`src/rtl/mem_responder.sv`:
```
// Memory-side responder for the LC-3b datapath memory port: accepts a held
// read/write request, inserts LATENCY-1 wait states, then pulses mem_resp.
module mem_responder #(
    parameter int LATENCY    = 3,
    parameter int INDEX_BITS = 8
) (
    input  logic        clk,
    input  logic        reset,
    input  logic        mem_read,
    input  logic        mem_write,
    input  logic [15:0] mem_address,
    input  logic [15:0] mem_wdata,
    input  logic [1:0]  mem_byte_enable,
    output logic        mem_resp,
    output logic [15:0] mem_rdata,
    output logic        prot_err
);
    localparam int DEPTH = 1 << INDEX_BITS;

    typedef enum logic [1:0] {IDLE, WAIT, RESPOND} state_t;

    state_t                state, state_nxt;
    logic [3:0]            cnt, cnt_nxt;
    logic                  accept;
    logic                  req;
    logic [INDEX_BITS-1:0] idx;
    logic [15:0]           wdata_q;
    logic [1:0]            be_q;
    logic                  is_write;
    logic [15:0]           mem [DEPTH];

    // Address bits outside the word index are deliberately ignored (aliasing).
    logic unused_addr;
    assign unused_addr = ^{mem_address[15:INDEX_BITS+1], mem_address[0]};

    assign req = mem_read | mem_write;

    always_comb begin
        state_nxt = state;
        cnt_nxt   = cnt;
        accept    = 1'b0;
        unique case (state)
            IDLE: begin
                if (req) begin
                    accept    = 1'b1;
                    cnt_nxt   = 4'(LATENCY - 1);
                    state_nxt = (LATENCY == 1) ? RESPOND : WAIT;
                end
            end
            WAIT: begin
                if (!req) begin
                    // Initiator dropped the request: abandon it silently.
                    state_nxt = IDLE;
                    cnt_nxt   = 4'd0;
                end else begin
                    cnt_nxt = cnt - 4'd1;
                    if (cnt == 4'd1) state_nxt = RESPOND;
                end
            end
            RESPOND: state_nxt = IDLE;
            default: state_nxt = IDLE;
        endcase
    end

    always_ff @(posedge clk or posedge reset) begin
        if (reset) begin
            state    <= IDLE;
            cnt      <= 4'd0;
            prot_err <= 1'b0;
            idx      <= '0;
            wdata_q  <= 16'h0000;
            be_q     <= 2'b00;
            is_write <= 1'b0;
        end else begin
            state <= state_nxt;
            cnt   <= cnt_nxt;
            if (accept) begin
                idx      <= mem_address[INDEX_BITS:1];
                wdata_q  <= mem_wdata;
                be_q     <= mem_byte_enable;
                // Read+write together resolves to a write and is flagged.
                is_write <= mem_write;
                if (mem_read && mem_write) prot_err <= 1'b1;
            end
        end
    end

    // Array is not reset; a reset forces IDLE so no pending write can land.
    always_ff @(posedge clk) begin
        if (state == RESPOND && is_write) begin
            if (be_q[0]) mem[idx][7:0]  <= wdata_q[7:0];
            if (be_q[1]) mem[idx][15:8] <= wdata_q[15:8];
        end
    end

    assign mem_resp  = (state == RESPOND);
    assign mem_rdata = (mem_resp && !is_write) ? mem[idx] : 16'h0000;

endmodule
```
`config.mk`:
```
export PLATFORM = asap7
export DESIGN_NAME = mem_responder
export DESIGN_NICKNAME = d
export VERILOG_FILES = /design/src/rtl/mem_responder.sv
export SDC_FILE = /design/constraint.sdc
export NUM_CORES = 2
export LEC_CHECK = 0
export BUFFER_PORTS_ARGS = -buffer_cell BUFx2_ASAP7_75t_R
export CAP_MARGIN = 15
export CELL_PAD_IN_SITES_DETAIL_PLACEMENT = 0
export CELL_PAD_IN_SITES_GLOBAL_PLACEMENT = 1
export CORE_MARGIN = 3
export CORE_UTILIZATION = 40
export CORNER = TC
export DETAILED_ROUTE_END_ITERATION = 7
export GPL_ROUTABILITY_DRIVEN = 1
export PLACE_DENSITY = 0.79
export SETUP_SLACK_MARGIN = 30.0
export SYNTH_ARGS = -nofsm -noshare
export SYNTH_HDL_FRONTEND = slang
export SYNTH_SLANG_ARGS = --single-unit
```
`constraint.sdc`:
```
# times in ps, capacitances in fF
create_clock -name clk -period 710 [get_ports clk]
set_input_delay 71 -clock clk [delete_from_list [all_inputs] [get_ports clk]]
set_output_delay 71 -clock clk [all_outputs]
set_load 5 [all_outputs]
```
# After elaboration in Yosys (flattened, before gate mapping)

Memories as Yosys holds them, arrays and structs flattened.
Index checks and enable logic that the tools add are counted.

Divide/modulo/power cells: 0
Eq/ne operators: 5
$add $sub $neg: 1
Muxes and demuxes: 16
Multipliers: 0
Bitwise operators: 1
Shifts and indexed selects: 0
Reductions and logical operators: 9
Order comparisons: 0

Operators with widths:

| kind                  | number |
|---|---|
| $mux W16              | 1 |
| $mux W1               | 8 |
| $mux W4               | 2 |
| $pmux W4 S2           | 1 |
| $mux W2               | 3 |
| $reduce_and A2 Y1     | 3 |
| $eq A4 B1 Y1 const B  | 1 |
| $pmux W2 S2           | 1 |
| $sub A4 B1 Y4 const B | 1 |
| $logic_and A1 B1 Y1   | 3 |
| $ne A3 B3 Y1 const B  | 1 |
| $eq A2 B1 Y1 const B  | 1 |
| $eq A2 B2 Y1 const B  | 1 |
| $logic_not A2 Y1      | 1 |
| $ne A2 B2 Y1 const B  | 1 |
| $reduce_bool A2 Y1    | 1 |
| $logic_not A1 Y1      | 1 |
| $or A1 B1 Y1          | 1 |

Bits of input ports: 38
Memories kept: 1
Bits in read-only memories: 0
Word-level logic and storage cells: 40
Register bits: 34
Latch bits: 0
RAM bits: 4096
Output and inout bits: 18

Memory list:

| memory | words | bits a word | read ports | clocked after Yosys merged registers in | write ports | line | RTL |
|---|---|---|---|---|---|---|---|
| mem    | 256   | 16          | 1          | 0                                       | 1           | 30   | `logic [15:0] mem [DEPTH];` |

# Depth between registers and ports, before layout

Depth in word-level cells: 4
Gate-level depth with buffers: 11

# Least setup slack after synthesis

OpenSTA, ideal clock, no wires.

Path kind: register to output
Start: register idx[0]
End: output port mem_rdata[10]
Required time: 639.0 ps
Cell stages (with the launch flop): 10
Slack: 299.6 ps
Path buffers: 3
Arrival time: 339.4 ps
Path through: DFFASRHQNx1 > BUFx2 > BUFx2 > BUFx2 > OA211x2 > OA33x2 > AO21x1 > AND2x2 > AND5x1 > AO22x2

Cells in the longest elaborated chain, start to end: 2

RTL lines:

| item                     | line | RTL |
|---|---|---|
| start: declaration       | 26   | `logic [INDEX_BITS-1:0] idx;` |
| start signal: assignment | 78   | `idx <= mem_address[INDEX_BITS:1];` |
| $mem_v2 Z256 W16         | --   |  |
| $mux W16                 | 97   | `assign mem_rdata = (mem_resp && !is_write) ? mem[idx] : 16'h0000;` |
| end: declaration         | 15   | `output logic [15:0] mem_rdata,` |

No other way between the ends.

# Worst setup path in the final report

Start: register idx[1]
End: output port mem_rdata[0]

Same word-level chain as after synthesis.

==> results.md <==
- Relative slew slack: -19.5%
- Ratio of cells with drive above 1 in the final layout: 19.3%
- Htree depth: 4
- Layout Nets: 21.2k
- Overflow after GRT: 0
- Post-detail-place hpwl: 46,800 um
- ANT nets after route: 0
- RD Place Congestion: 0.589
- Top-level I/O count: 56
- Final min period: 737 ps
- RSZ-0062 raised after global routing: true
- Final std cells w/o fill: 22.5k
- Sequential share of the synthesized area: 41.6%
- Largest net degree at the start of global routing: 145
- Post-synthesis cell area: 0.00290 sq mm
- Routed vias/inst: 9.08
- CP Capture Type: output port
- Outcome: finished with violations
- Starting DRC count in detailed routing: 5,665
- Via count: 204k
- First-pass GRT wire length: 106,000 um
- Initial DRT Pass Iterations: 6
- Drt wl/cell: 3.29 um
- Crit path DAT: 666 ps
- Horiz. Die Dim: 91.2 um
- Placed insts: 21.8k
- Reg2Reg Depth: 13
- Slew Viols, Final: 145
- Total global-route track usage: 10.1%
- Clock Path Buffers: 4
- Final setup viols: 16
- Cell variety after synth: 33
- Leakage power total: 2930 nW
- Cell Pwr Density: 7460 mW/mm^2
- Synth warnings: 1
- Initial Util: 40.2%
- Clk sink count: 4,130
- Post-Synthesis Cells: 22.3k
- Min-Delay Path Class: in2reg
- CTS root buf: BUFx24
- Most frequent cells in the layout: 4,124 x AND3x1, 4,097 x AOI21x1, 4,096 x DFFHQNx1, 2,378 x NAND2x1, 1,911 x INVx1
- Startpoint Class: flip-flop
- Data required, critical path: 639 ps
- Layout area overhead: 4.05%
- Setup WS post-layout: -27.1 ps
- Syn Area/Cell: 0.130 sq um
- Place WS: 31.1 ps
- Synthesis-stage register bit count: 4,130
- Fin crit share: 104%
- Placeable Area: 0.00722 sq mm
- Vias in the first global route: 173k
- DRC errors left: 0
- IO Port Bufs: 47
- Rows: 314
- Ant diodes: 0
- Commonest non-fill, non-tap cell in the layout: AND3x1
- Final wirelength: 74,000 um
- Failing checks: slew limit, setup timing
- Final Hold Viols: 0
- CTS tree: built
- CTS buffer count: 225
- CP Max Fanout: 87
- Clk_skew: 18.8 ps
- CTS clk-pin slew, worst paths: 18 ps
- Worst skew pair latency: 147 ps
- Hold WS: 40.7 ps
- Fmax: 1.36 GHz
- MaxCap Viol Count: 0
- Hold path depth: 7
- Peak supply drop: 4270 uV
- Die H: 91.2 um
- Worst-margin pin slew: 383 ps
- DIE AREA: 0.00831 sq mm
- CP Class: reg2out
==> what timing repair did <==
| action | CTS | global route |
|---|---|---|
| hold buffers | 155 | 0 |
| gates cloned | 41 | 44 |
| setup buffers | 23 | 38 |
| resized for setup | 276 | 206 |
| hold endpoints to repair | 68 | 0 |
| pin swaps | 41 | 118 |
| setup endpoints to repair | 16 | 16 |
==> metal layers <==
layer,global-route usage [%],wire length (um),vias to the layer above
M1,-,-,75200
M2,24.5,27900,116000
M3,20.6,36500,12300
M4,2.46,8410,707
M5,1.11,1150,8
M6,0,6,0
M7,0,0,-
==> cells by family (layout without fill, tap and decap cells) <==
family	Yosys count	after routing	synth area share (%)
other	1	34	0.00151
buffers and inverters	4165	3247	8.81
AND/OR/NAND/NOR	7026	7026	21.3
AO/OA/AOI/OAI	6930	6930	28.2
flip-flops	4130	4130	41.6
==> worst paths after layout <==
| kind | start | end | slack, ps |
|---|---|---|---|
| max in group asynchronous | reset | wdata_q[3] | 581 |
| worst max register to register | idx[1] | mem[178][4] | 124 |
| worst min register to register | mem[219][10] | mem[219][10] | 51 |
| worst min-delay path | mem_wdata[0] | wdata_q[0] | 41 |
| worst max-delay path | idx[1] | mem_rdata[0] | -27 |
| min in group asynchronous | reset | wdata_q[12] | 48 |
==> worst max-delay path, cell delays in order, from the launching register on <==
cell,delay (ps)
DFFASRHQNx1,63
BUFx3,26
BUFx12f,19
BUFx6f,34
BUFx16f,29
OA211x2,74
OA33x2,40
AO21x2,35
AND5x2,40
AO22x2,41
BUFx6f,33
==> synth_stat cells <==
cell type | instances | area, sq um
DFFHQNx1 | 4096 | 1190
BUFx4f | 20 | 2.33
INVx1 | 1914 | 83.7
OA33x2 | 384 | 56.0
AND2x4 | 24 | 3.50
AO222x2 | 8 | 1.40
DFFASRHQNx1 | 34 | 12.9
OR2x2 | 157 | 13.7
BUFx12f | 10 | 2.62
BUFx3 | 214 | 18.7
AO21x1 | 276 | 24.1
AO31x2 | 60 | 14.0
NOR2x1 | 7 | 0.612
OR4x1 | 121 | 12.3
OA21x2 | 36 | 3.67
INVx2 | 1 | 0.0583
TIEHIx1 | 1 | 0.0437
NAND2x1 | 2432 | 213
AND3x1 | 4124 | 361
AO32x1 | 1 | 0.117
AND5x1 | 33 | 3.85
AOI21x1 | 4097 | 478
BUFx6f | 20 | 2.92
BUFx2 | 1980 | 144
OAI22x1 | 1 | 0.146
AND4x1 | 3 | 0.306
AND2x2 | 119 | 10.4
OR3x1 | 6 | 0.525
OAI21x1 | 154 | 18.0
BUFx5 | 5 | 0.583
INVx5 | 1 | 0.102
AO22x2 | 16 | 2.33
OA211x2 | 1897 | 221
==> registers in the layout, summed over array words and instances (netlist names) <==
| name | count |
|---|---|
| wdata_q | 16 |
| mem | 4096 |
| is_write | 1 |
| state | 2 |
| idx | 8 |
| prot_err | 1 |
| be_q | 2 |
| cnt | 4 |
==> metrics by stage <==
stage / area, sq um / utilization, % / power, mW / setup TNS [ps]
global route: 3020 / 41.8 / 23.0 / -245
CTS: 2990 / 41.5 / 22.1 / -229
detailed placement: 2830 / 39.3 / 15.6 / 0
floorplan: 2900 / - / 14.3 / 0
global placement: 2830 / 39.3 / 15.6 / 0
finish: 3020 / 41.8 / 22.5 / -251
==> where the power goes <==
part	switching (mW)	leakage [nW]	total, mW	internal, mW
clock network	2.54	196	6.31	3.76
registers	0.133	872	7.10	6.97
logic	5.58	1870	9.09	3.51
total	8.26	2930	22.5	14.2
==> layout make-up <==
| type | count | area (sq um) |
|---|---|---|
| fill | 32700 | 4200 |
| tie | 34 | 1.49 |
| clock inverter | 46 | 6.75 |
| sequential | 4130 | 1210 |
| inverter | 1916 | 84.3 |
| clock buffer | 357 | 119 |
| timing repair buffer | 925 | 122 |
| timing repair inverter | 3 | 0.321 |
| tap | 1102 | 32.1 |
| multi-input combinational | 14000 | 1440 |
Power figures use the tool's default switching activity.
